## src/rtl/mc_ctrl_pkg.sv

```systemverilog
// Shared types and constants for the multicycle controller: state encoding,
// opcode values, ALU control classes and the opcode-class flags.
package mc_ctrl_pkg;

  typedef enum logic [3:0] {
    ST_IDLE    = 4'd0,
    ST_FETCH   = 4'd1,
    ST_DECODE  = 4'd2,
    ST_MEMADR  = 4'd3,
    ST_MEMRD   = 4'd4,
    ST_MEMWB   = 4'd5,
    ST_MEMWR   = 4'd6,
    ST_EXEC    = 4'd7,
    ST_ALUWB   = 4'd8,
    ST_BRANCH  = 4'd9,
    ST_IEXEC   = 4'd10,
    ST_IWB     = 4'd11,
    ST_JUMP    = 4'd12,
    ST_ILLEGAL = 4'd13
  } state_t;

  localparam logic [5:0] OP_RTYPE = 6'b000000;
  localparam logic [5:0] OP_J     = 6'b000010;
  localparam logic [5:0] OP_BEQ   = 6'b000100;
  localparam logic [5:0] OP_ADDI  = 6'b001000;
  localparam logic [5:0] OP_ANDI  = 6'b001100;
  localparam logic [5:0] OP_ORI   = 6'b001101;
  localparam logic [5:0] OP_LW    = 6'b100011;
  localparam logic [5:0] OP_SW    = 6'b101011;

  localparam logic [2:0] ALU_IDLE  = 3'b000;
  localparam logic [2:0] ALU_FUNCT = 3'b010;
  localparam logic [2:0] ALU_ADD   = 3'b100;
  localparam logic [2:0] ALU_AND   = 3'b101;
  localparam logic [2:0] ALU_OR    = 3'b110;
  localparam logic [2:0] ALU_SUB   = 3'b111;

  typedef struct packed {
    logic mem;
    logic rtype;
    logic branch;
    logic imm;
    logic jump;
    logic illegal;
  } op_class_t;

endpackage

```

## src/rtl/mc_opcode_decode.sv

```systemverilog
// Combinational opcode classifier feeding the DECODE transition.
// MC_JUMP_EN: when defined, opcode 000010 classifies as jump; otherwise illegal.
module mc_opcode_decode
  import mc_ctrl_pkg::*;
(
  input  logic [5:0] opcode,
  output op_class_t  op_class
);

  always_comb begin
    op_class = '0;
    case (opcode)
      OP_LW, OP_SW:             op_class.mem    = 1'b1;
      OP_RTYPE:                 op_class.rtype  = 1'b1;
      OP_BEQ:                   op_class.branch = 1'b1;
      OP_ADDI, OP_ANDI, OP_ORI: op_class.imm    = 1'b1;
`ifdef MC_JUMP_EN
      OP_J:                     op_class.jump   = 1'b1;
`endif
      default:                  op_class.illegal = 1'b1;
    endcase
  end

endmodule

```

## src/rtl/mc_control_fsm.sv

```systemverilog
// Multicycle CPU main control FSM: Moore decode of the state into datapath
// enables/selects. MC_JUMP_EN enables the JUMP state (encoding 12).
module mc_control_fsm
  import mc_ctrl_pkg::*;
(
  input  logic       clk,
  input  logic       reset_n,
  input  logic [5:0] opcode,
  input  logic       mem_ready,
  output logic       pc_write,
  output logic       pc_write_cond,
  output logic       i_or_d,
  output logic       mem_read,
  output logic       mem_write,
  output logic       ir_write,
  output logic       mem_to_reg,
  output logic       reg_dst,
  output logic       reg_write,
  output logic       alu_src_a,
  output logic [1:0] alu_src_b,
  output logic [1:0] pc_source,
  output logic [2:0] alu_op,
  output logic [3:0] state,
  output logic       illegal_instr
);

  state_t     state_q, state_d;
  logic [5:0] opcode_q, opcode_d;
  op_class_t  op_class;

  mc_opcode_decode u_decode (
    .opcode   (opcode),
    .op_class (op_class)
  );

  // NOTE: the opcode register is reset like any other state so that a reset
  // mid-instruction leaves no stale class behind for the next instruction.
  always_ff @(posedge clk or negedge reset_n) begin
    if (!reset_n) begin
      state_q  <= ST_IDLE;
      opcode_q <= '0;
    end else begin
      // NOTE: non-blocking so every register samples the pre-edge values.
      state_q  <= state_d;
      opcode_q <= opcode_d;
    end
  end

  // Live opcode is captured on the edge leaving DECODE; later states see only opcode_q.
  assign opcode_d = (state_q == ST_DECODE) ? opcode : opcode_q;
  assign state    = state_q;

  always_comb begin
    // NOTE: every output and next-state gets a default first, so no path
    // through the case can infer a latch.
    state_d       = state_q;
    pc_write      = 1'b0;
    pc_write_cond = 1'b0;
    i_or_d        = 1'b0;
    mem_read      = 1'b0;
    mem_write     = 1'b0;
    ir_write      = 1'b0;
    mem_to_reg    = 1'b0;
    reg_dst       = 1'b0;
    reg_write     = 1'b0;
    alu_src_a     = 1'b0;
    alu_src_b     = 2'b00;
    pc_source     = 2'b00;
    alu_op        = ALU_IDLE;
    illegal_instr = 1'b0;

    case (state_q)
      ST_IDLE: state_d = ST_FETCH;

      ST_FETCH: begin
        mem_read  = 1'b1;
        alu_src_b = 2'b01;
        alu_op    = ALU_ADD;
        ir_write  = mem_ready;
        pc_write  = mem_ready;
        if (mem_ready) state_d = ST_DECODE;
      end

      ST_DECODE: begin
        alu_src_b = 2'b11;
        alu_op    = ALU_ADD;
        if (op_class.mem)         state_d = ST_MEMADR;
        else if (op_class.rtype)  state_d = ST_EXEC;
        else if (op_class.branch) state_d = ST_BRANCH;
        else if (op_class.imm)    state_d = ST_IEXEC;
`ifdef MC_JUMP_EN
        else if (op_class.jump)   state_d = ST_JUMP;
`endif
        else                      state_d = ST_ILLEGAL;
      end

      ST_MEMADR: begin
        alu_src_a = 1'b1;
        alu_src_b = 2'b10;
        alu_op    = ALU_ADD;
        state_d   = (opcode_q == OP_LW) ? ST_MEMRD : ST_MEMWR;
      end

      ST_MEMRD: begin
        mem_read = 1'b1;
        i_or_d   = 1'b1;
        if (mem_ready) state_d = ST_MEMWB;
      end

      ST_MEMWB: begin
        reg_write  = 1'b1;
        mem_to_reg = 1'b1;
        state_d    = ST_FETCH;
      end

      ST_MEMWR: begin
        mem_write = 1'b1;
        i_or_d    = 1'b1;
        if (mem_ready) state_d = ST_FETCH;
      end

      ST_EXEC: begin
        alu_src_a = 1'b1;
        alu_op    = ALU_FUNCT;
        state_d   = ST_ALUWB;
      end

      ST_ALUWB: begin
        reg_write = 1'b1;
        reg_dst   = 1'b1;
        state_d   = ST_FETCH;
      end

      ST_BRANCH: begin
        alu_src_a     = 1'b1;
        alu_op        = ALU_SUB;
        pc_write_cond = 1'b1;
        pc_source     = 2'b01;
        state_d       = ST_FETCH;
      end

      ST_IEXEC: begin
        alu_src_a = 1'b1;
        alu_src_b = 2'b10;
        case (opcode_q)
          OP_ANDI: alu_op = ALU_AND;
          OP_ORI:  alu_op = ALU_OR;
          default: alu_op = ALU_ADD;
        endcase
        state_d = ST_IWB;
      end

      ST_IWB: begin
        reg_write = 1'b1;
        state_d   = ST_FETCH;
      end

`ifdef MC_JUMP_EN
      ST_JUMP: begin
        pc_write  = 1'b1;
        pc_source = 2'b10;
        state_d   = ST_FETCH;
      end
`endif

      ST_ILLEGAL: begin
        illegal_instr = 1'b1;
        state_d       = ST_FETCH;
      end

      // Unused encodings (and JUMP when disabled) recover to FETCH.
      default: state_d = ST_FETCH;
    endcase
  end

endmodule

```

## config.mk

```make
export PLATFORM = ihp-sg13g2
export DESIGN_NAME = mc_control_fsm
export DESIGN_NICKNAME = d
export VERILOG_FILES = /design/src/rtl/mc_ctrl_pkg.sv /design/src/rtl/mc_opcode_decode.sv /design/src/rtl/mc_control_fsm.sv
export SDC_FILE = /design/constraint.sdc
export NUM_CORES = 1
export LEC_CHECK = 0
export ABC_AREA = 1
export BUFFER_PORTS_ARGS = -buffer_cell sg13g2_buf_4
export CORE_AREA = 25 25 88 91
export DETAILED_ROUTE_END_ITERATION = 8
export DIE_AREA = 0 0 113 116
export MAX_ROUTING_LAYER = Metal4
export PLACE_DENSITY = 0.64
export SYNTH_ARGS = -nofsm -noshare
export SYNTH_HDL_FRONTEND = slang
export SYNTH_HIERARCHICAL = 1
export SYNTH_SLANG_ARGS = --single-unit
```

## constraint.sdc

```tcl
create_clock -name clk -period 0.9 [get_ports clk]
set_clock_uncertainty 0.1 [all_clocks]
set_input_delay 0.18 -clock clk [delete_from_list [all_inputs] [get_ports clk]]
set_output_delay 0.18 -clock clk [all_outputs]
set_load 0.02 [all_outputs]
```

# [Yosys cells after proc, flatten, opt, wreduce, memory -nomap -nowiden]
# Cells that the tools add are included.
[word_totals] ff_bits=10 latchBits=0 mem_bits_rw=0 rom_bits=0 in_bits=9 output_inout_bits=22 word_cells=63 mem_count=0
[classes] n_addsub=0 multipliers=0 div_mod_pow=0 magnitude_cmp=0 n_eq_ne=24 n_shift=0 muxes=27 bitwise_logic=0 n_reduce_logical=10
[ops] op="$eq 6x4->1 const B" count=5
[ops] op="$pmux 4 s7" count=1
[ops] op="$eq 4x4->1 const B" count=5
[ops] op="$mux 4" count=5
[ops] op="$eq 6x6->1 const B" count=3
[ops] op="$eq 4x3->1 const B" count=4
[ops] op="$mux 1" count=15
[ops] op="$pmux 3 s4" count=1
[ops] op="$reduce_or 3->1" count=3
[ops] op="$eq 4x2->1 const B" count=2
[ops] op="$reduce_or 2->1" count=4
[ops] op="$eq 6x3->1 const B" count=1
[ops] op="$logic_not 6->1" count=1
[ops] op="$mux 3" count=2
[ops] op="$ne 2x2->1 const B" count=3
[ops] op="$pmux 2 s3" count=1
[ops] op="$eq 4x1->1 const B" count=1
[ops] op="$pmux 2 s2" count=1
[ops] op="$reduce_or 4->1" count=1
[ops] op="$reduce_and 3->1" count=1
[ops] op="$mux 2" count=1

# [Depth between registers and ports, before layout]
# Gate-level depths: netlist of run 1.
[depth] ltp_word=8 mapped_depth=11 depth_no_buf=11

# [Modules after synthesis]
# Netlist of run 1, hierarchy kept.
[by_module_without_submodules] module="mc_control_fsm" n_inst=1 cells_each=109 area_each_um2=1328.1 seq_area_each_um2=489.9
[by_module_without_submodules] module="mc_opcode_decode" n_inst=1 cells_each=23 area_each_um2=185.1 seq_area_each_um2=0.0

# [Least setup slack after synthesis of run 1]
# No wires, ideal clock.
[synth_path] path_kind="register to output" startpoint="reg state_q[0], in the netlist state[0]" endpoint="out alu_op[1]" arrival_ns=0.878 required_time_ns=0.620 slack_ns=-0.258 stages_incl_launch_ff=7 n_path_buf=0 cell_sequence="dfrbpq_1 > inv_4 > nor2_2 > inv_1 > nor2_1 > nor2_1 > o21ai_1"
[synth_between] elab_chain_len=3 elab_cells_between_ends=8 cone_classes="6 x eq/ne; 1 x mux; 1 x reduce/logical"
[synth_lines] element="from (decl)" line_no="mc_control_fsm.sv:27" text="state_t state_q, state_d;"
[synth_lines] element="from (signal assigned)" line_no="mc_control_fsm.sv:44" text="state_q <= state_d;"
[synth_lines] element="$eq 4x2->1 or $eq 4x1->1 (tied branches)" line_no="mc_control_fsm.sv:72" text="case (state_q)"
[synth_lines] element="$reduce_or 3->1 (no source line)"
[synth_lines] element="$pmux 3 s4 *" line_no="mc_control_fsm.sv:72"
[synth_lines] element="to (decl)" line_no="mc_control_fsm.sv:22" text="output logic [2:0] alu_op,"
# Mark *: on every way between the ends. The rest lies on a longest branch, timed or not.

# [Worst setup path after layout of run 1]
[layout_path] startpoint="reg state_q[1], in the netlist state[1]" endpoint="out reg_write"
[layout_between] elab_chain_len=3 elab_cells_between_ends=5 cone_classes="3 x eq/ne; 1 x mux; 1 x reduce/logical"
[layout_lines] element="$eq 4x4->1 or $eq 4x3->1 (tied branches)" line_no="mc_control_fsm.sv:72"
[layout_lines] element="$reduce_or 3->1 (no source line) *"
[layout_lines] element="$mux 1 *" line_no="mc_control_fsm.sv:72"
[layout_lines] element="to (decl)" line_no="mc_control_fsm.sv:18" text="output logic reg_write,"
# Marks and branches as above.

==> results of run 1 <==
==> area by class of cell <==
cell class                      count  area, um2  area share, %
Multi-Input combinational cell     92        942           33.1
Inverter                           21        145           5.11
Clock buffer                        4       34.5           1.21
Timing Repair Buffer               90       1220           42.8
Sequential cell                    10        497           17.5
Tie cell                            1       7.26          0.255
==> cell usage in the layout, fill, tap and decap left out, types with 3 or more instances in the layout <==
cell type	instances
buf_1	41
buf_2	12
buf_4	16
buf_8	24
dfrbpq_1	6
dfrbpq_2	4
inv_1	12
inv_2	7
mux2_1	5
nand2_1	12
nand2_2	17
nor2_1	13
nor2_2	20
nor2b_1	4
nor3_1	3
nor3_2	3
o21ai_1	5
==> power breakdown <==
group	internal, W	switching (W)	total (W)
sequential	0.000917	0.000101	0.00102
combinational	0.00161	0.00128	0.00289
clock	0.0000786	0.0000877	0.000166
total	0.00261	0.00146	0.00407
==> state kept, by name, indices dropped and copies added (netlist names) <==
register and count:
state 4, opcode_q 6
==> what timing repair did <==
| item | in CTS | in global routing |
|---|---|---|
| setup endpoints to repair | 27 | 31 |
| pin swaps | 20 | 14 |
| resized for setup | 39 | 36 |
| setup buffers | 14 | 11 |
==> layer usage <==
layer   global-route usage [%]  vias to the layer above  routed length [um]
Metal5                       -                        -                   0
Metal4                   0.141                        0                 178
Metal3                    5.82                       31                1670
Metal2                    12.1                      498                2510
Metal1                       -                      578                   -
==> critical path: stages (launching register included) <==
cell      delay [ns]
dfrbpq_2        0.21
buf_8           0.08
nor2_2          0.10
inv_2           0.07
buf_8           0.08
nor2_2          0.06
or2_1           0.10
buf_8           0.08
==> through the flow <==
| step | hold WS [ns] | area (um2) | instances |
|---|---|---|---|
| final | 0.124 | 2840 | 218 |
| after global placement | 0.226 | 2220 | 194 |
| after CTS | 0.124 | 2610 | 212 |
| after floorplan | 0.177 | 1540 | 128 |
| after detailed placement | 0.233 | 2220 | 194 |
| after global routing | 0.110 | 2840 | 218 |
==> worst min path at each step <==
stage / start / end / slack [ns] / depth (start not counted)
detailed placement: opcode_q[0]$_DFFE_PN0P_ / opcode_q[0]$_DFFE_PN0P_ / 0.23 / 2
finish: reset_n / opcode_q[0]$_DFFE_PN0P_ / 0.12 / 1
floorplan: reset_n / opcode_q[0]$_DFFE_PN0P_ / 0.18 / 0
global route: reset_n / opcode_q[0]$_DFFE_PN0P_ / 0.11 / 1
CTS: reset_n / opcode_q[0]$_DFFE_PN0P_ / 0.12 / 1
global placement: opcode_q[0]$_DFFE_PN0P_ / opcode_q[0]$_DFFE_PN0P_ / 0.23 / 2
==> impl_metrics.json, run 1 <==
{
  "status": "finished with violations",
  "violations": "negative setup slack",
  "place_congestion": 0.661,
  "wl_per_cell_um": 20.0,
  "hold_path.class": "primary input to async pin",
  "clkTransAtPathRegs_ns": 0.06,
  "die_x_um": 113,
  "routed_wl_um": 4360,
  "drive_above_1_share_pct": 49.5,
  "cap_violations": 0,
  "portBuffers": 29,
  "cts-buffers-inserted": 3,
  "clk_path_buf_depth": 2,
  "regToRegSetupSlack_ns": -0.21,
  "period_needed_ns": 1.23,
  "setup_ws_ns": -0.328,
  "setup_violations": 29,
  "r2r-end": "state[1]$_DFFE_PN0P_",
  "powerDensity_mw_per_mm2": 1430,
  "crit_fanout": 4,
  "die_area_mm2": 0.0131,
  "finalCritPeriodShare_pct": 136,
  "coreArea_mm2": 0.00401,
  "clock-sinks": 10,
  "p_total_w": 0.00407,
  "yosysWarnings": 4,
  "rsz0062_at_grt": "true",
  "timing.slew.headroom_pct": 94.5,
  "diodes": 0,
  "clock_latency_ns": 0.16,
  "fin_util_pct": 70.9,
  "synth.cell_area_mm2": 0.00148,
  "rr_worst_depth": 9,
  "fin_nets": 228,
  "cts_hold_buf": 0,
  "start_kind": "register",
  "drt_iter0_drc": 86,
  "cts-root-buf": "buf_2",
  "vdd_drop_max_mv": 13.6,
  "grt_max_degree": 9,
  "critPathCaptureType": "output pin",
  "synth_cells": 128,
  "setup.worst_path.end": "reg_write",
  "pre_cts_ws_ns": -0.198,
  "power_leakage_nw": 108,
  "syn_nets": 137,
  "r2r_start": "state[1]$_DFFE_PN0P_",
  "final-max-slew-violation-count": 0,
  "worst_ep_required_time_ns": 0.62,
  "criticalPathCategory": "register to output pin",
  "drv_fanout": 0,
  "start_util_pct": 37.0,
  "vias_per_cell": 5.08,
  "dr.pass1.iters": 4,
  "hold_violations": 0,
  "die-height_um": 116,
  "nWellTaps": 0,
  "critPathLaunch": "state[1]$_DFFE_PN0P_",
  "tightest_slew_ns": 0.139,
  "arrival_ns": 0.95,
  "io_pins": 31,
  "antenna_found_initial": 0,
  "grt_pass1_wl_um": 6470,
  "setup_tns_ns": -6.45,
  "rows": 17,
  "grtUsageTotal_pct": 6.02,
  "antenna_left": 0,
  "drcViolationCount": 0,
  "cts_tree": "done",
  "vias": 1107,
  "max_freq_ghz": 0.815,
  "syn-mean-instance-area_um2": 11.6,
  "grt_remaining_overflow": 0,
  "dp_hpwl_um": 3170,
  "area_growth_pct": 91.7,
  "grt_pass1_vias": 1052,
  "cts-htree-levels": 1,
  "fill_cells": 181
}
(Power assumes the default switching activity.)
==> run 2, diff against run 1 <==
Settings changed: SKIP_CTS_REPAIR_TIMING from default to 1.
==> run 2 against run 1 <==
The flow still finishes with violations (negative setup slack); fmax down 0.81%; sequential power about the same; worst setup slack worse by 0.010 ns; register-to-register slack about the same; cell count down 3.7%; flip-flop and latch count unchanged; combinational power down 25%; critical path depth unchanged; largest power group unchanged.
==> impl_metrics.json, run 2 (same netlist as run 1, synthesis figures left out) <==
{
  "clock-sinks": 10,
  "rows": 17,
  "diodes": 0,
  "final_common_cell": "buf_1",
  "portBuffers": 29,
  "intPower_w": 0.00208,
  "clk_path_buf_depth": 2,
  "dp_hpwl_um": 3170,
  "start_util_pct": 37.0,
  "dr.pass1.iters": 4,
  "grt_pass1_wl_um": 5700,
  "powerDensity_mw_per_mm2": 1370,
  "area_growth_pct": 65.1,
  "routed_wl_um": 3850,
  "nWellTaps": 0,
  "antenna_found_initial": 0,
  "swShare_pct": 38.1,
  "crit_fanout": 4,
  "die-height_um": 116,
  "die_area_mm2": 0.0131,
  "slowest_stage": "dfrbpq_2",
  "tightest_slew_ns": 0.137,
  "max_freq_ghz": 0.808,
  "comb_power_share_pct": 64.8,
  "clock_latency_ns": 0.16,
  "dp_cells": 194,
  "arrival_ns": 0.96,
  "timing.slew.headroom_pct": 94.5,
  "drive_above_1_share_pct": 41.0,
  "cap_violations": 0,
  "drt_iter0_drc": 62,
  "worst_ep_required_time_ns": 0.62,
  "cts_tree": "done",
  "rsz0062_at_grt": "true",
  "antenna_left": 0,
  "fill_cells": 232,
  "vias": 1016,
  "grtUsageTotal_pct": 5.27,
  "cp_slowest_stage_delay_ns": 0.21,
  "crit_path_cell_trace": "buf_2, nor2_2, inv_2, buf_2, nor2_2, or2_1, buf_8",
  "top_register": "opcode_q",
  "place_congestion": 0.661,
  "violations": "negative setup slack",
  "cts-buffers-inserted": 3,
  "timing.hold.ws_ns": 0.123,
  "grt_remaining_overflow": 0,
  "period_needed_ns": 1.24,
  "clkTransAtPathRegs_ns": 0.06,
  "die_x_um": 113,
  "coreArea_mm2": 0.00401,
  "status": "finished with violations",
  "pwr-share-clk_pct": 5.0,
  "p_sw_w": 0.00128,
  "final-max-slew-violation-count": 0,
  "layout_common_cells": "buf_1, buf_4, nor2_1, nand2_2, nor2_2",
  "regToRegSetupSlack_ns": -0.21,
  "finalCritPeriodShare_pct": 138,
  "drv_fanout": 0,
  "cp_num_buf_inv": 4,
  "grt_pass1_vias": 979,
  "setup_ws_ns": -0.338,
  "hold_path.class": "primary input to async pin",
  "drcViolationCount": 0,
  "vias_per_cell": 4.84,
  "cpLargestDelayFamily": "buffers and inverters",
  "layoutNonFillerInstCount": 210,
  "cts-htree-levels": 1,
  "criticalPathCategory": "register to output pin",
  "setup_violations": 27,
  "hold_violations": 0,
  "wl_per_cell_um": 18.3,
  "r2r_start": "state[2]$_DFFE_PN0P_",
  "start_kind": "register",
  "cts-root-buf": "buf_2",
  "io_pins": 31,
  "critPathCaptureType": "output pin",
  "r2r-end": "state[1]$_DFFE_PN0P_",
  "rr_worst_depth": 9,
  "largest_reg_flops": 6,
  "pwr-share-seq_pct": 30.2,
  "fin_nets": 220,
  "vdd_drop_max_mv": 9.85,
  "grt_max_degree": 9,
  "power_leakage_nw": 117
}
==> run 2: changes by cell type in the layout (fill, tap and decap cells not counted), moves of 2 or more <==
cell	previous run	this run
buf_1	41	46
buf_2	12	10
buf_4	16	26
buf_8	24	4
inv_1	12	15
inv_2	7	5
nor2_1	13	17
nor2_2	20	16
==> run 2: stage by stage <==
| stage | util [%] | worst slack, ns | cell area [um2] | power, W | TNS [ns] |
|---|---|---|---|---|---|
| detailed placement | 55.5 | -0.198 | 2220 | 0.00290 | -2.72 |
| finish | 61.0 | -0.338 | 2450 | 0.00335 | -6.35 |
| global placement | 55.5 | -0.188 | 2220 | 0.00288 | -2.44 |
| CTS | 56.3 | -0.327 | 2260 | 0.00307 | -5.59 |
| floorplan | - | -0.156 | 1540 | 0.00202 | -0.843 |
| global route | 61.0 | -0.406 | 2450 | 0.00361 | -8.34 |
==> run 2: routing by layer <==
metal	vias to the layer above	share of wire [%]	GRT usage (%)	routed length [um]
Metal1	559	-	-	-
Metal2	443	56	10.2	2170
Metal3	14	42	5.54	1600
Metal4	0	2.1	0	79
Metal5	-	0	-	0
==> run 2: layout make-up <==
type | instances | area (um2) | share of cell area (%)
tie | 1 | 7.26 | 0.297
inverter | 21 | 129 | 5.26
clock buffer | 4 | 34.5 | 1.41
sequential | 10 | 497 | 20.3
timing repair buffer | 82 | 862 | 35.2
multi-input combinational | 92 | 918 | 37.5
==> run 2: worst reg2reg max path: cells and delay by family, from the launching register on <==
family	cells	stage delay [ns]
buf+inv	2	0.19
simple gates	7	0.50
flops	1	0.21
==> run 2: how the worst max path moves through the flow <==
stage | from | to | slack [ns] | cells past startpoint
CTS | state[0]$_DFFE_PN0P_ | alu_op[0] | -0.33 | 6
detailed placement | opcode[0] | state[1]$_DFFE_PN0P_ | -0.20 | 10
global placement | opcode[5] | state[1]$_DFFE_PN0P_ | -0.19 | 9
floorplan | state[0]$_DFFE_PN0P_ | alu_op[0] | -0.16 | 5
global route | state[2]$_DFFE_PN0P_ | alu_op[0] | -0.41 | 6
finish | state[1]$_DFFE_PN0P_ | reg_write | -0.34 | 7
==> run 2: power groups by stage <==
stage / Clock (W) / Sequential (W) / Combinational, W
2_1_floorplan: 0 / 0.00108 / 0.000938
3_3_place_gp: 0 / 0.00102 / 0.00185
3_5_place_dp: 0 / 0.00103 / 0.00187
4_1_cts: 0.000165 / 0.00102 / 0.00188
5_1_grt: 0.000190 / 0.00103 / 0.00239
6_report: 0.000167 / 0.00101 / 0.00217
==> run 3, diff against run 2 <==
Settings changed: GPL_TIMING_DRIVEN from default to 0.
==> run 3 against run 2 <==
The flow still finishes with violations (negative setup slack); sequential share of layout area shrank 0.60 points; global-route usage about the same; non-clock buffer count decreased by 17; worst hold slack worse by 0.030 ns; fmax decreased by 5.0%; worst setup slack lost 0.065 ns; cell count down 8.1%; power is 10% higher.
==> impl_metrics.json, run 3 (same netlist as run 1, synthesis figures left out) <==
{
  "multi_input_area_um2": 925,
  "largest_reg_flops": 6,
  "hold_violations": 0,
  "area_growth_pct": 70.1,
  "drive_above_1_share_pct": 48.7,
  "drcViolationCount": 0,
  "vdd_drop_max_mv": 23.6,
  "cap_violations": 0,
  "clk_path_buf_depth": 2,
  "coreArea_mm2": 0.00401,
  "seqCellArea_um2": 497,
  "grt_remaining_overflow": 0,
  "worst_ep_required_time_ns": 0.62,
  "drv_fanout": 0,
  "metal4_length_um": 238,
  "finalCritPeriodShare_pct": 145,
  "diodes": 0,
  "hold_path.class": "primary input to async pin",
  "status": "finished with violations",
  "cts-buffers-inserted": 3,
  "grt_pass1_vias": 874,
  "dp_hpwl_um": 2980,
  "routed_wl_um": 4290,
  "top_register": "opcode_q",
  "final_area_mm2": 0.00252,
  "rsz0062_at_grt": "true",
  "antenna_left": 0,
  "power_leakage_nw": 123,
  "violations": "negative setup slack",
  "clkTransAtPathRegs_ns": 0.06,
  "clock_latency_ns": 0.16,
  "portBuffers": 29,
  "dr.pass1.iters": 4,
  "comb_power_share_pct": 66.9,
  "die_area_mm2": 0.0131,
  "nWellTaps": 0,
  "cpLargestDelayFamily": "buffers and inverters",
  "grtUsageTotal_pct": 5.29,
  "wl_per_cell_um": 22.2,
  "setup_violations": 29,
  "clock-sinks": 10,
  "p_sw_w": 0.00137,
  "max_freq_ghz": 0.768,
  "period_needed_ns": 1.30,
  "vias": 1055,
  "fin_util_pct": 62.9,
  "grt_pass1_wl_um": 5570,
  "fill_cells": 188,
  "grt_max_degree": 9,
  "io_pins": 31,
  "cts_tree": "done",
  "cts-htree-levels": 1,
  "intPower_w": 0.00234,
  "crit_fanout": 3,
  "tightest_slew_ns": 0.229,
  "place_congestion": 0.649,
  "final_common_cell": "buf_1",
  "start_kind": "register",
  "drt_iter0_drc": 89,
  "wl_metal2_um": 2300,
  "die-height_um": 116,
  "crit_path_cell_trace": "inv_4, buf_2, nor2_2, buf_1, nand2_2, nor2_2, buf_2, buf_8",
  "criticalPathCategory": "register to output pin",
  "route.metal3.wl_um": 1750,
  "pwr-share-seq_pct": 28.4,
  "cts-root-buf": "buf_2",
  "vias_per_cell": 5.47,
  "antenna_found_initial": 0,
  "post_dp_cell_area_mm2": 0.00197,
  "cp_slowest_stage_delay_ns": 0.23,
  "start_util_pct": 37.0,
  "critPathCaptureType": "output pin",
  "final-max-slew-violation-count": 0,
  "pwr-share-clk_pct": 4.7,
  "fin_nets": 203,
  "timing.slew.headroom_pct": 90.9,
  "slowest_stage": "dfrbpq_2",
  "cp_num_buf_inv": 5,
  "setup_ws_ns": -0.403,
  "rows": 17,
  "die_x_um": 113,
  "swShare_pct": 36.9,
  "arrival_ns": 1.02,
  "powerDensity_mw_per_mm2": 1470,
  "layout_common_cells": "buf_1, nor2_2, buf_8",
  "timing.hold.ws_ns": 0.0935
}
run 3: power groups by stage:
stage	combinational [W]	clock, W	sequential (W)
finish	0.00248	0.000173	0.00105
global route	0.00268	0.000189	0.00107
CTS	0.00163	0.000176	0.00106
detailed placement	0.00162	0	0.00108
global placement	0.00161	0	0.00107
floorplan	0.000938	0	0.00108
run 3: layer usage:
metal   vias to the layer above  share of wire, %  global-route usage, %
Metal1                      525                 -                      -
Metal2                      484                54                   10.1
Metal3                       46                41                   5.71
Metal4                        0               5.6                      0
Metal5                        -                 0                      -
run 3: through the flow:
step	TNS [ns]	instances	setup slack (ns)	total power, W
floorplan	-0.843	128	-0.156	0.00202
global placement	-1.97	157	-0.238	0.00268
detailed placement	-3.65	159	-0.267	0.00270
CTS	-6.67	163	-0.458	0.00287
global route	-8.64	193	-0.480	0.00394
finish	-7.18	193	-0.403	0.00370
run 3: worst register-to-register path, stage by stage, from the launching register on:
cell and delay (ns):
dfrbpq_2 0.23, inv_4 0.04, buf_2 0.08, nor2_2 0.07
buf_1 0.09, nand2_2 0.08, buf_8 0.10, buf_1 0.07
nand2_2 0.03, nand2_2 0.09, nand2_2 0.04, nor2_1 0.04
nor2_1 0.05
run 3: cell type report:
class | instances | share of cell area, %
sequential | 10 | 19.7
multi-input combinational | 92 | 36.7
clock buffer | 4 | 1.37
inverter | 21 | 5.18
buffer | 3 | 1.58
tie | 1 | 0.288
timing repair buffer | 62 | 35.2
run 3: worst paths after layout:
kind	from	end	slack [ns]	cells after the start
worst max register to register	state[0]$_DFFE_PN0P_	state[1]$_DFFE_PN0P_	-0.33	12
worst max-delay path	state[0]$_DFFE_PN0P_	pc_write	-0.40	8
worst min-delay path	reset_n	state[3]$_DFFE_PN0P_	0.09	1
max in group asynchronous	reset_n	opcode_q[3]$_DFFE_PN0P_	0.31	2
min in group clk	opcode[0]	opcode_q[0]$_DFFE_PN0P_	0.10	3
worst min register to register	opcode_q[0]$_DFFE_PN0P_	opcode_q[0]$_DFFE_PN0P_	0.23	2
